--- src/rtl/id_ex_reg.sv ---
// ID/EX pipeline register with load-use hazard detection, bubble insertion
// and a saturating count of inserted bubbles.
module id_ex_reg #(
    parameter int XLEN  = 32,
    parameter int CNT_W = 16
) (
    input  logic             clk,
    input  logic             rst_n,
    input  logic             flush,
    input  logic             hold,
    input  logic             id_valid,
    input  logic [XLEN-1:0]  id_pc,
    input  logic [XLEN-1:0]  id_rs1_data,
    input  logic [XLEN-1:0]  id_rs2_data,
    input  logic [XLEN-1:0]  id_imm,
    input  logic [4:0]       id_rs1,
    input  logic [4:0]       id_rs2,
    input  logic [4:0]       id_rd,
    input  logic [1:0]       id_alu_op,
    input  logic [3:0]       id_func,
    input  logic             id_alu_src,
    input  logic             id_mem_read,
    input  logic             id_mem_write,
    input  logic             id_reg_write,
    input  logic             id_mem_to_reg,
    input  logic             id_branch,
    output logic             ex_valid,
    output logic [XLEN-1:0]  ex_pc,
    output logic [XLEN-1:0]  ex_rs1_data,
    output logic [XLEN-1:0]  ex_rs2_data,
    output logic [XLEN-1:0]  ex_imm,
    output logic [4:0]       ex_rs1,
    output logic [4:0]       ex_rs2,
    output logic [4:0]       ex_rd,
    output logic [1:0]       ex_alu_op,
    output logic [3:0]       ex_func,
    output logic             ex_alu_src,
    output logic             ex_mem_read,
    output logic             ex_mem_write,
    output logic             ex_reg_write,
    output logic             ex_mem_to_reg,
    output logic             ex_branch,
    output logic             load_use_stall,
    output logic [CNT_W-1:0] bubble_cnt
);

    logic haz;

    // rs2 is compared even for I-type instructions: a spurious stall is harmless.
    assign haz = ex_valid & ex_mem_read & id_valid & (ex_rd != 5'd0) &
                 ((ex_rd == id_rs1) | (ex_rd == id_rs2));

    assign load_use_stall = haz & ~flush & ~hold;

    // Control group: bubble on flush or hazard, frozen on hold.
    always_ff @(posedge clk or negedge rst_n) begin
        if (!rst_n) begin
            ex_valid      <= 1'b0;
            ex_alu_op     <= 2'b00;
            ex_func       <= 4'b0000;
            ex_alu_src    <= 1'b0;
            ex_mem_read   <= 1'b0;
            ex_mem_write  <= 1'b0;
            ex_reg_write  <= 1'b0;
            ex_mem_to_reg <= 1'b0;
            ex_branch     <= 1'b0;
        end else if (flush || (!hold && haz)) begin
            ex_valid      <= 1'b0;
            ex_alu_op     <= 2'b00;
            ex_func       <= 4'b0000;
            ex_alu_src    <= 1'b0;
            ex_mem_read   <= 1'b0;
            ex_mem_write  <= 1'b0;
            ex_reg_write  <= 1'b0;
            ex_mem_to_reg <= 1'b0;
            ex_branch     <= 1'b0;
        end else if (!hold) begin
            // An invalid ID slot enters EX as a bubble regardless of its decode.
            ex_valid      <= id_valid;
            ex_alu_op     <= id_alu_op & {2{id_valid}};
            ex_func       <= id_func & {4{id_valid}};
            ex_alu_src    <= id_alu_src & id_valid;
            ex_mem_read   <= id_mem_read & id_valid;
            ex_mem_write  <= id_mem_write & id_valid;
            ex_reg_write  <= id_reg_write & id_valid;
            ex_mem_to_reg <= id_mem_to_reg & id_valid;
            ex_branch     <= id_branch & id_valid;
        end
    end

    // Data group: a hazard bubble keeps the previous operands.
    always_ff @(posedge clk or negedge rst_n) begin
        if (!rst_n) begin
            ex_pc       <= '0;
            ex_rs1_data <= '0;
            ex_rs2_data <= '0;
            ex_imm      <= '0;
            ex_rs1      <= 5'd0;
            ex_rs2      <= 5'd0;
            ex_rd       <= 5'd0;
        end else if (flush || (!hold && !haz)) begin
            ex_pc       <= id_pc;
            ex_rs1_data <= id_rs1_data;
            ex_rs2_data <= id_rs2_data;
            ex_imm      <= id_imm;
            ex_rs1      <= id_rs1;
            ex_rs2      <= id_rs2;
            ex_rd       <= id_rd;
        end
    end

    always_ff @(posedge clk or negedge rst_n) begin
        if (!rst_n) begin
            bubble_cnt <= '0;
        end else if (load_use_stall && (bubble_cnt != '1)) begin
            bubble_cnt <= bubble_cnt + 1'b1;
        end
    end

endmodule
--- config.mk ---
export PLATFORM = ihp-sg13g2
export DESIGN_NAME = id_ex_reg
export DESIGN_NICKNAME = d
export VERILOG_FILES = /design/src/rtl/id_ex_reg.sv
export SDC_FILE = /design/constraint.sdc
export NUM_CORES = 1
export LEC_CHECK = 0
export ABC_AREA = 1
export BUFFER_PORTS_ARGS = -buffer_cell sg13g2_buf_2
export CORE_ASPECT_RATIO = 0.5
export CORE_MARGIN = 20
export CORE_UTILIZATION = 49
export CTS_BUF_LIST = sg13g2_buf_16
export DETAILED_ROUTE_END_ITERATION = 10
export PLACE_DENSITY = 0.82
export SKIP_LAST_GASP = 1
export SLEW_MARGIN = 5
export SYNTH_ARGS = -nofsm -noshare
export SYNTH_HDL_FRONTEND = slang
export SYNTH_SLANG_ARGS = --single-unit
--- constraint.sdc ---
create_clock -name clk -period 2.3 [get_ports clk]
set_input_delay 0.46 -clock clk [delete_from_list [all_inputs] [get_ports clk]]
set_output_delay 0.46 -clock clk [all_outputs]
set_load 0.02 [all_outputs]
==> run metrics, run 1 <==
drt pass-1 iters 4; Seq cells post-synth 172; global-route wire length before repair 51830 µm; H-tree depth 5; die width 272.9 µm; Req. time, crit path 2.46 ns; crit path capture type flop; Worst R2R Start bubble_cnt[0]; hold_ws 0.2838 ns; via/cell ratio 5.623; root buffer cell buf_16; FILL cells 1169; final hold vios 0; Cell variety after synth 22; fmax 488.4 MHz; Crit path largest cell delay 0.25 ns; maximum root-to-sink buffer count 3; CTS buffer count 49; crit path max fanout 8; crit path buf inv count 1; pins over their fanout limit 1; WL/cell 28.63 µm; Clock Skews 0.005619 ns; Rel. slew slack 0.8949; Metal2 Wirelength 22440 µm; Detailed Place HPWL 28650 µm; Tapcell Cnt 0; setup TNS 0 ns; Max VDD drop 0.008067 V; RSZ-0062 raised after global routing false; CP Cell Sequence nand2_2 > nor3_2 > nand4_1 > nor3_2 > nand3_1 > nor3_2 > nand3_1 > nand2_2 > buf_2 > nand2_2 > nand2_2; number of global-route vias before repair 6813; DRC violations left 0; final setup fails 0; Die ar. 0.04270 mm²; fraction of layout cells with a size suffix above 1 0.3392; Port Buffers 332; routed wire length 35700 µm; CTS Hold Bufs 0; total power divided by cell area 485.3 mW/mm²; hold_sp ex_func[0]; Worst Hold Class flop to flop; Rows 30; largest net degree at the start of global routing 17; Synthesized Nets 958; GRT Resource Usage Total 0.1068; slowest CP cell dfrbpq_1; GRT overflow 0; remaining antenna violation count after routing 0; Util after Layout 0.7225; Metal3 wire length 11270 µm; clk slew on worst S/H paths 0.02 ns; cell count after synthesis 798; CTS sink cnt 172; Critical Path AT 2.21 ns; cell family with most CP delay simple AND/OR/NAND/NOR gates; ANT cells 0; outcome finished with violations; Leakage 622.3 nW; Die Ht 156.5 µm; Syn-to-layout area delta 43.20%; most frequent CP cell nand2_2; period utilisation layout 0.8902; Starting Density 0.5045; Seq/Total Area, Yosys 0.6339; cts repair resizes 0; Post-Syn Area 0.01329 mm²; core footprint 0.02635 mm²; Slew Viols, Final 0; I/O pin cnt 333; Mapped Avg Cell Area 16.66 µm²; Metal4 WL 1968 µm; via count 7012; post-CTS setup buffers 0; gpl congestion 0.5534; max-cap check violation count 0; YS warnings 1; Final min period 2.048 ns; crit start category flop; Worst Tran Pin Value 0.2634 ns; Skew-Pair Late Insertion Delay 0.28 ns; number of DRC markers in iteration 0 403; Crit Path Category flop to flop; failing checks fanout limit; initial antenna violation count 0; CP startpoint bubble_cnt[0]; Final #Nets 1397; CTS tree done
layout by cell type (no fill, tap or decap):
cell | netlist | layout
xnor2_1 | 5 | 5
a21oi_1 | 7 | 7
buf_2 | 0 | 345
buf_8 | 0 | 4
nand3_1 | 19 | 19
buf_16 | 1 | 49
buf_1 | 35 | 77
a221oi_1 | 1 | 1
a22oi_1 | 2 | 2
or2_1 | 1 | 1
nor2_1 | 12 | 12
nor2b_1 | 5 | 5
xor2_1 | 8 | 8
o21ai_1 | 156 | 156
nand4_1 | 1 | 1
nor4_1 | 1 | 1
nor3_1 | 5 | 5
dfrbpq_1 | 172 | 172
nand2_1 | 171 | 171
inv_1 | 168 | 180
nand2b_1 | 1 | 1
nand2_2 | 22 | 22
nor3_2 | 3 | 3
worst paths after layout:
check / end / slack (ns) / cells past startpoint
worst max-delay path: bubble_cnt[9] / 0.25 / 11
worst min-delay path: ex_func[0] / 0.28 / 2
worst max register to register: bubble_cnt[9] / 0.25 / 11
worst min register to register: ex_func[0] / 0.28 / 2
max in group asynchronous: ex_rs1_data[10] / 1.21 / 4
min in group asynchronous: bubble_cnt[5] / 0.59 / 2
tightest hold or removal path: cells and delay by family (launching register included):
kind | cells | cell delay, ns
AOI/OAI and AO/OA | 1 | 0.04
DFF | 1 | 0.17
and+or+nand+nor | 1 | 0.04
Yosys cell counts (all sizes together):
master / count / area (µm²)
o21ai: 156 / 1415
inv: 168 / 914.5
nand2: 193 / 1481
dfrbpq: 172 / 8426
nor3: 8 / 94.35
nor4: 1 / 10.89
nand4: 1 / 10.89
a21oi: 7 / 63.50
xnor2: 5 / 72.58
nor2: 12 / 87.09
nand2b: 1 / 9.072
nand3: 19 / 172.4
a221oi: 1 / 14.52
or2: 1 / 9.072
nor2b: 5 / 45.36
a22oi: 2 / 21.70
xor2: 8 / 116.1
buf: 38 / 328.4
power breakdown:
part / total [W] / internal (W) / switching, W
logic: 0.000672 / 0.000270 / 0.000402
clock network: 0.00425 / 0.00310 / 0.00115
registers: 0.00431 / 0.00423 / 0.0000804
total: 0.00924 / 0.00760 / 0.00164
stage by stage:
| stage | total power [W] | cells | setup WS (ns) | area (µm²) |
|---|---|---|---|---|
| 6_report | 0.009238 | 1247 | 0.2525 | 19030 |
| 3_3_place_gp | 0.004977 | 1186 | 0.2988 | 16750 |
| 5_1_grt | 0.009456 | 1247 | 0.1025 | 19030 |
| 4_1_cts | 0.009271 | 1247 | 0.2862 | 19030 |
| 3_5_place_dp | 0.005001 | 1186 | 0.2291 | 16750 |
| 2_1_floorplan | 0.004596 | 798 | 0.5898 | 13290 |
metal layers:
layer	vias to the layer above	share of wire	track usage
Metal3	274	0.32	0.1232
Metal1	3482	-	-
Metal5	-	0.00036	0
Metal4	2	0.055	0.005492
Metal2	3254	0.63	0.3231
final cells by class:
class	instances	area, µm²	area share
timing repair buffer	426	3783	0.1987
clock inverter	12	65.32	0.003432
sequential	172	8426	0.4427
multi-input combinational	420	3623	0.1904
clock buffer	49	2223	0.1168
inverter	168	914.5	0.04804
logic make-up after synthesis:
group	after synthesis	synth area share
flops	172	0.6339
buf+inv	206	0.09350
simple gates	241	0.1444
compound gates	166	0.1140
xor+xnor	13	0.01420
Power figures use the tool's default switching activity.
==> run 2: changes to the inputs <==
- CELL_PAD_IN_SITES_DETAIL_PLACEMENT: unset -> 1
- CELL_PAD_IN_SITES_GLOBAL_PLACEMENT: unset -> 1
- CORE_UTILIZATION: 49 -> 37
- PLACE_DENSITY: 0.82 -> unset
- PLACE_DENSITY_LB_ADDON: unset -> 0.1
==> run 2 against run 1 <==
  * Critical endpoint is now load_use_stall
  * Register-to-register slack better by 0.095 ns
  * Worst hold slack improved by 0.0012 ns
  * The run still ends with fanout limit unresolved
  * Count of clock-buffer cells in the layout unchanged
  * Global-route usage is 2.0 points lower
==> run metrics, run 2 (synthesis gave the netlist of run 1 again) <==
setup TNS 0 ns (unchanged); GRT overflow 0 (unchanged); FILL cells 2293 (was 1169); Critical Path AT 1.49 ns (was 2.21 ns); fraction of layout cells with a size suffix above 1 0.3397 (was 0.3392); Final #Nets 1398 (was 1397); maximum root-to-sink buffer count 3 (unchanged); fmax 512.2 MHz (was 488.4 MHz); post-CTS setup buffers 0 (unchanged); cell family with most CP delay simple AND/OR/NAND/NOR gates (unchanged); initial antenna violation count 0 (unchanged); period utilisation layout 0.8489 (was 0.8902); Metal4 WL 378 µm (was 1968 µm); crit path capture type output port (was flop); root buffer cell buf_16 (unchanged); die width 308.1 µm (was 272.9 µm); number of DRC markers in iteration 0 244 (was 403); total power divided by cell area 485.2 mW/mm² (was 485.3 mW/mm²); pins over their fanout limit 1 (unchanged); CP Cell Sequence inv_1 > nor2_1 > nor4_1 > a22oi_1 > nor3_1 > buf_2 (was nand2_2 > nor3_2 > nand4_1 > nor3_2 > nand3_1 > nor3_2 > nand3_1 > nand2_2 > buf_2 > nand2_2 > nand2_2); crit path max fanout 5 (was 8); largest net degree at the start of global routing 17 (unchanged); CTS sink cnt 172 (unchanged); ANT cells 0 (unchanged); Port Buffers 332 (unchanged); area post-placement 0.01675 mm² (about the same); CTS Hold Bufs 0 (unchanged); Detailed Place HPWL 29260 µm (was 28650 µm); final setup fails 0 (unchanged); final instance area 0.01904 mm² (was 0.01903 mm²); failing checks fanout limit (unchanged); max-cap check violation count 0 (unchanged); slowest CP cell nor4_1 (was dfrbpq_1); global-route wire length before repair 53660 µm (was 51830 µm); Clock Skews 0.005577 ns (was 0.005619 ns); Post-Place Setup Slack 0.1532 ns (was 0.2291 ns); Die ar. 0.05361 mm² (was 0.04270 mm²); WL/cell 28.82 µm (was 28.63 µm); drt pass-1 iters 6 (was 4); routed wire length 35970 µm (was 35700 µm); clk slew on worst S/H paths 0.02 ns (about the same); outcome finished with violations (unchanged); Crit path largest cell delay 0.26 ns (was 0.25 ns); Worst R2R Start bubble_cnt[0] (unchanged); Rows 34 (was 30); final hold vios 0 (unchanged); hold_sp ex_imm[1] (was ex_func[0]); Worst Hold Class flop to flop (unchanged); Metal3 wire length 12200 µm (was 11270 µm); gpl congestion 0.5280 (was 0.5534); Metal2 Wirelength 23390 µm (was 22440 µm); Worst Tran Pin Value 0.2765 ns (was 0.2634 ns); Starting Density 0.3861 (was 0.5045); remaining antenna violation count after routing 0 (unchanged); Tapcell Cnt 0 (unchanged); CP startpoint ex_rd[3] (was bubble_cnt[0]); Leakage 992.1 nW (was 622.3 nW); Total Power 0.009238 W (about the same); Die Ht 174.0 µm (was 156.5 µm); Crit Path Category flop to output port (was flop to flop); Skew-Pair Late Insertion Delay 0.28 ns (about the same); Slew Viols, Final 0 (unchanged); Final min period 1.952 ns (was 2.048 ns); CTS tree done (unchanged); final worst slack 0.3476 ns (was 0.2525 ns); Req. time, crit path 1.84 ns (was 2.46 ns); crit path buf inv count 2 (was 1); Syn-to-layout area delta 43.24% (was 43.20%); commonest cells after routing, fill and taps aside buf_2, inv_1, dfrbpq_1 (unchanged); CTS buffer count 49 (unchanged); cts repair resizes 0 (unchanged); Rel. slew slack 0.8897 (was 0.8949); RSZ-0062 raised after global routing false (unchanged); crit start category flop (unchanged); I/O pin cnt 333 (unchanged); number of global-route vias before repair 7108 (was 6813); H-tree depth 5 (unchanged); hold_ws 0.2850 ns (was 0.2838 ns); commonest non-fill, non-tap cell in the layout buf_2 (unchanged); Max VDD drop 0.01878 V (was 0.008067 V); GRT Resource Usage Total 0.08640 (was 0.1068); core footprint 0.03442 mm² (was 0.02635 mm²); DRC violations left 0 (unchanged); via count 6540 (was 7012); via/cell ratio 5.240 (was 5.623)
==> run 2: cell types whose count changed in the layout (fill, tap and decap cells not counted), sizes merged <==
cell / change
buf: +1
==> run 2: report_power, final <==
group,switching [W],internal (W)
Clock,0.00117,0.00310
Sequential,0.0000764,0.00423
Combinational,0.000394,0.000267
Total,0.00164,0.00760
==> run 2: tightest hold or removal path, stage by stage (launching register included) <==
cell      delay [ns]
dfrbpq_1        0.17
nand2_1         0.04
o21ai_1         0.04
==> run 2: routing by layer <==
metal / global-route usage / share of wire / up-vias
Metal3: 0.1092 / 0.34 / 50
Metal4: 0 / 0.011 / 2
Metal1: - / - / 3477
Metal2: 0.2515 / 0.65 / 3011
Metal5: 0 / 0.000083 / -
==> run 2: per-stage QoR <==
stage                     utilization  instances
final                          0.5531       1248
after detailed placement       0.4867       1187
after global placement         0.4867       1187
after floorplan                     -        798
after global routing           0.5531       1248
after CTS                      0.5531       1248
==> run 2: cell type report <==
type	instances	area, µm²	share of cell area
Inverter	168	914.5	0.04803
Clock buffer	49	2223	0.1167
Multi-Input combinational cell	420	3623	0.1903
Sequential cell	172	8426	0.4425
Timing Repair Buffer	427	3788	0.1990
Clock inverter	12	65.32	0.003431
==> run 2: path summary, 6_finish.rpt <==
path / endpoint / cells past startpoint / slack, ns
max: load_use_stall / 6 / 0.35
min: ex_imm[1] / 2 / 0.28
max reg2reg: bubble_cnt[9] / 11 / 0.35
min reg2reg: ex_imm[1] / 2 / 0.28
max in group asynchronous: ex_rs1_data[7] / 4 / 1.20
min in group asynchronous: ex_rs1_data[2] / 1 / 0.43
==> run 3: changes to the inputs <==
- CORE_UTILIZATION: 37 -> 34
- clock period: 2.3 -> 1.6 ns (I/O delays scaled with it)
==> run 3 against run 2 <==
  * The flow still finishes with violations (fanout limit)
  * Die area rose by 7.2%
  * Count of clock-buffer cells in the layout did not move
  * Combinational power rose by 51%
  * Final cell count rose by 3.4%
  * Wire length rose by 1.3%
  * Critical path depth rose by 1
  * Non-clock buffer count rose by 41
  * Total power rose by 44%
  * Register-to-register slack got worse by 0.25 ns
  * Clock power rose by 44%
  * Clock skew barely moved
  * Sequential power rose by 44%
  * Critical path type unchanged
  * Highest routed layer is now Metal4
==> run metrics, run 3 (synthesis gave the netlist of run 1 again) <==
root buffer cell buf_16 (unchanged); initial antenna violation count 0 (unchanged); GRT overflow 0 (unchanged); Inst Count DP 1214 (was 1187); pins over their fanout limit 1 (unchanged); Metal2 Wirelength 24250 µm (was 23390 µm); fmax 645.8 MHz; global-route wire length before repair 53450 µm (was 53660 µm); failing checks fanout limit (unchanged); crit start category flop (unchanged); fraction of layout cells with a size suffix above 1 0.3651 (was 0.3397); Net Sw Power 0.002364 W (was 0.001640 W); Slew Viols, Final 0 (unchanged); crit path max fanout 4 (was 5); Crit Path Category flop to output port (unchanged); Die ar. 0.05747 mm² (was 0.05361 mm²); Rows 36 (was 34); final instance area 0.01971 mm² (was 0.01904 mm²); Worst Tran Pin Value 0.2925 ns (was 0.2765 ns); H-tree depth 5 (unchanged); Clock Skews 0.005770 ns (was 0.005577 ns); P_int 0.01097 W (was 0.007597 W); clk slew on worst S/H paths 0.02 ns (about the same); Syn-to-layout area delta 48.25% (was 43.24%); RSZ-0062 raised after global routing true (was false); number of global-route vias before repair 7076 (was 7108); outcome finished with violations (unchanged); I/O pin cnt 333 (unchanged); Reg power frac 0.464 (was 0.466); total power divided by cell area 676.8 mW/mm² (was 485.2 mW/mm²); die width 319.6 µm (was 308.1 µm); Die Ht 179.8 µm (was 174.0 µm); WL/cell 28.24 µm (was 28.82 µm); number of DRC markers in iteration 0 373 (was 244); Finished Layout Cells 1290 (was 1248); Critical Path AT 1.23 ns (was 1.49 ns); largest net degree at the start of global routing 17 (unchanged); Skew-Pair Late Insertion Delay 0.29 ns (was 0.28 ns); Req. time, crit path 1.28 ns (was 1.84 ns); via/cell ratio 5.128 (was 5.240); Port Buffers 332 (unchanged); Tapcell Cnt 0 (unchanged); GRT Resource Usage Total 0.08219 (was 0.08640); CTS buffer count 49 (unchanged); final worst slack 0.05155 ns (was 0.3476 ns); gpl congestion 0.5359 (was 0.5280); period utilisation layout 0.9678; DRC violations left 0 (unchanged); Final #Nets 1439 (was 1398); commonest non-fill, non-tap cell in the layout buf_2 (unchanged); Starting Density 0.3497 (was 0.3861); Metal4 WL 658 µm (was 378 µm); Logic pwr share 0.075 (was 0.072); maximum root-to-sink buffer count 3 (unchanged); Metal3 wire length 11530 µm (was 12200 µm); Post-Place Setup Slack -0.2406 ns (was 0.1532 ns); Max VDD drop 0.02365 V (was 0.01878 V); Worst Hold Class primary input to flop (was flop to flop); remaining antenna violation count after routing 0 (unchanged); Final min period 1.548 ns; drt pass-1 iters 4 (was 6); final setup fails 0 (unchanged); Rel. slew slack 0.8834 (was 0.8897); highest metal used Metal4 (was Metal5); CTS sink cnt 172 (unchanged); Leakage 1187 nW (was 992.1 nW); routed wire length 36430 µm (was 35970 µm); Detailed Place HPWL 29530 µm (was 29260 µm); via count 6615 (was 6540); Clk pwr share 0.461 (was 0.462); max-cap check violation count 0 (unchanged); ANT cells 0 (unchanged); commonest cells after routing, fill and taps aside buf_2, inv_1, nand2_1 (was buf_2, inv_1, dfrbpq_1); crit path capture type output port (unchanged); CTS tree done (unchanged); area post-placement 0.01722 mm² (was 0.01675 mm²); final hold vios 0 (unchanged); core footprint 0.03802 mm² (was 0.03442 mm²); Sw Share 0.1773 (was 0.1775)
## run 3: worst paths after layout
kind	startpoint	end	slack, ns	cells past startpoint
min in group asynchronous	rst_n	bubble_cnt[4]	0.33	2
max reg2reg	bubble_cnt[1]	bubble_cnt[0]	0.10	11
max	ex_rd[1]	load_use_stall	0.05	7
max in group asynchronous	rst_n	ex_rs2_data[20]	0.79	4
min	id_pc[14]	ex_pc[14]	0.20	3
min reg2reg	ex_imm[23]	ex_imm[23]	0.28	2
## run 3: routing by layer
layer | track usage | vias up
Metal4 | 0 | 0
Metal1 | - | 3570
Metal5 | 0 | -
Metal3 | 0.09932 | 60
Metal2 | 0.2491 | 2985
## run 3: power by group through the flow
stage                     Clock (W)  Sequential (W)  Combinational (W)
after detailed placement          0         0.00623            0.00101
after global routing        0.00643         0.00622            0.00110
after floorplan                   0         0.00638           0.000223
after global placement            0         0.00622           0.000991
after CTS                   0.00622         0.00620            0.00102
final                       0.00614         0.00619            0.00100
## run 3: timing repair
action                                  CTS  global route
endpoints found under the setup margin   10            23
endpoints found under the hold margin     0             0
pin swaps                                 1             8
hold buffers                              0             0
setup buffers                             0            15
gates resized for setup                   9            10
## run 3: final cells by class
cell class / instances / area [µm²]
clock inverter: 13 / 70.76
clock buffer: 49 / 2223
multi-input combinational: 420 / 3651
fill: 2564 / 18310
inverter: 168 / 914.5
timing repair buffer: 468 / 4407
sequential: 172 / 8441
## run 3: worst max-delay path, cell delays in order (launching register included)
cell and delay (ns):
dfrbpq_2 0.20, xor2_1 0.11, nor4_2 0.16, a22oi_1 0.11
buf_1 0.09, nor3_2 0.09, buf_2 0.11, buf_8 0.08
## run 3: metrics by stage
step	total power [W]	hold slack, ns	setup TNS (ns)	utilization
6_report	0.01334	0.2036	0	0.5184
5_1_grt	0.01375	0.1674	-0.1215	0.5184
4_1_cts	0.01344	0.1688	0	0.5145
3_5_place_dp	0.007238	0.2789	-6.051	0.4531
3_3_place_gp	0.007214	0.2761	-1.910	0.4527
2_1_floorplan	0.006607	0.3070	-0.5077	-
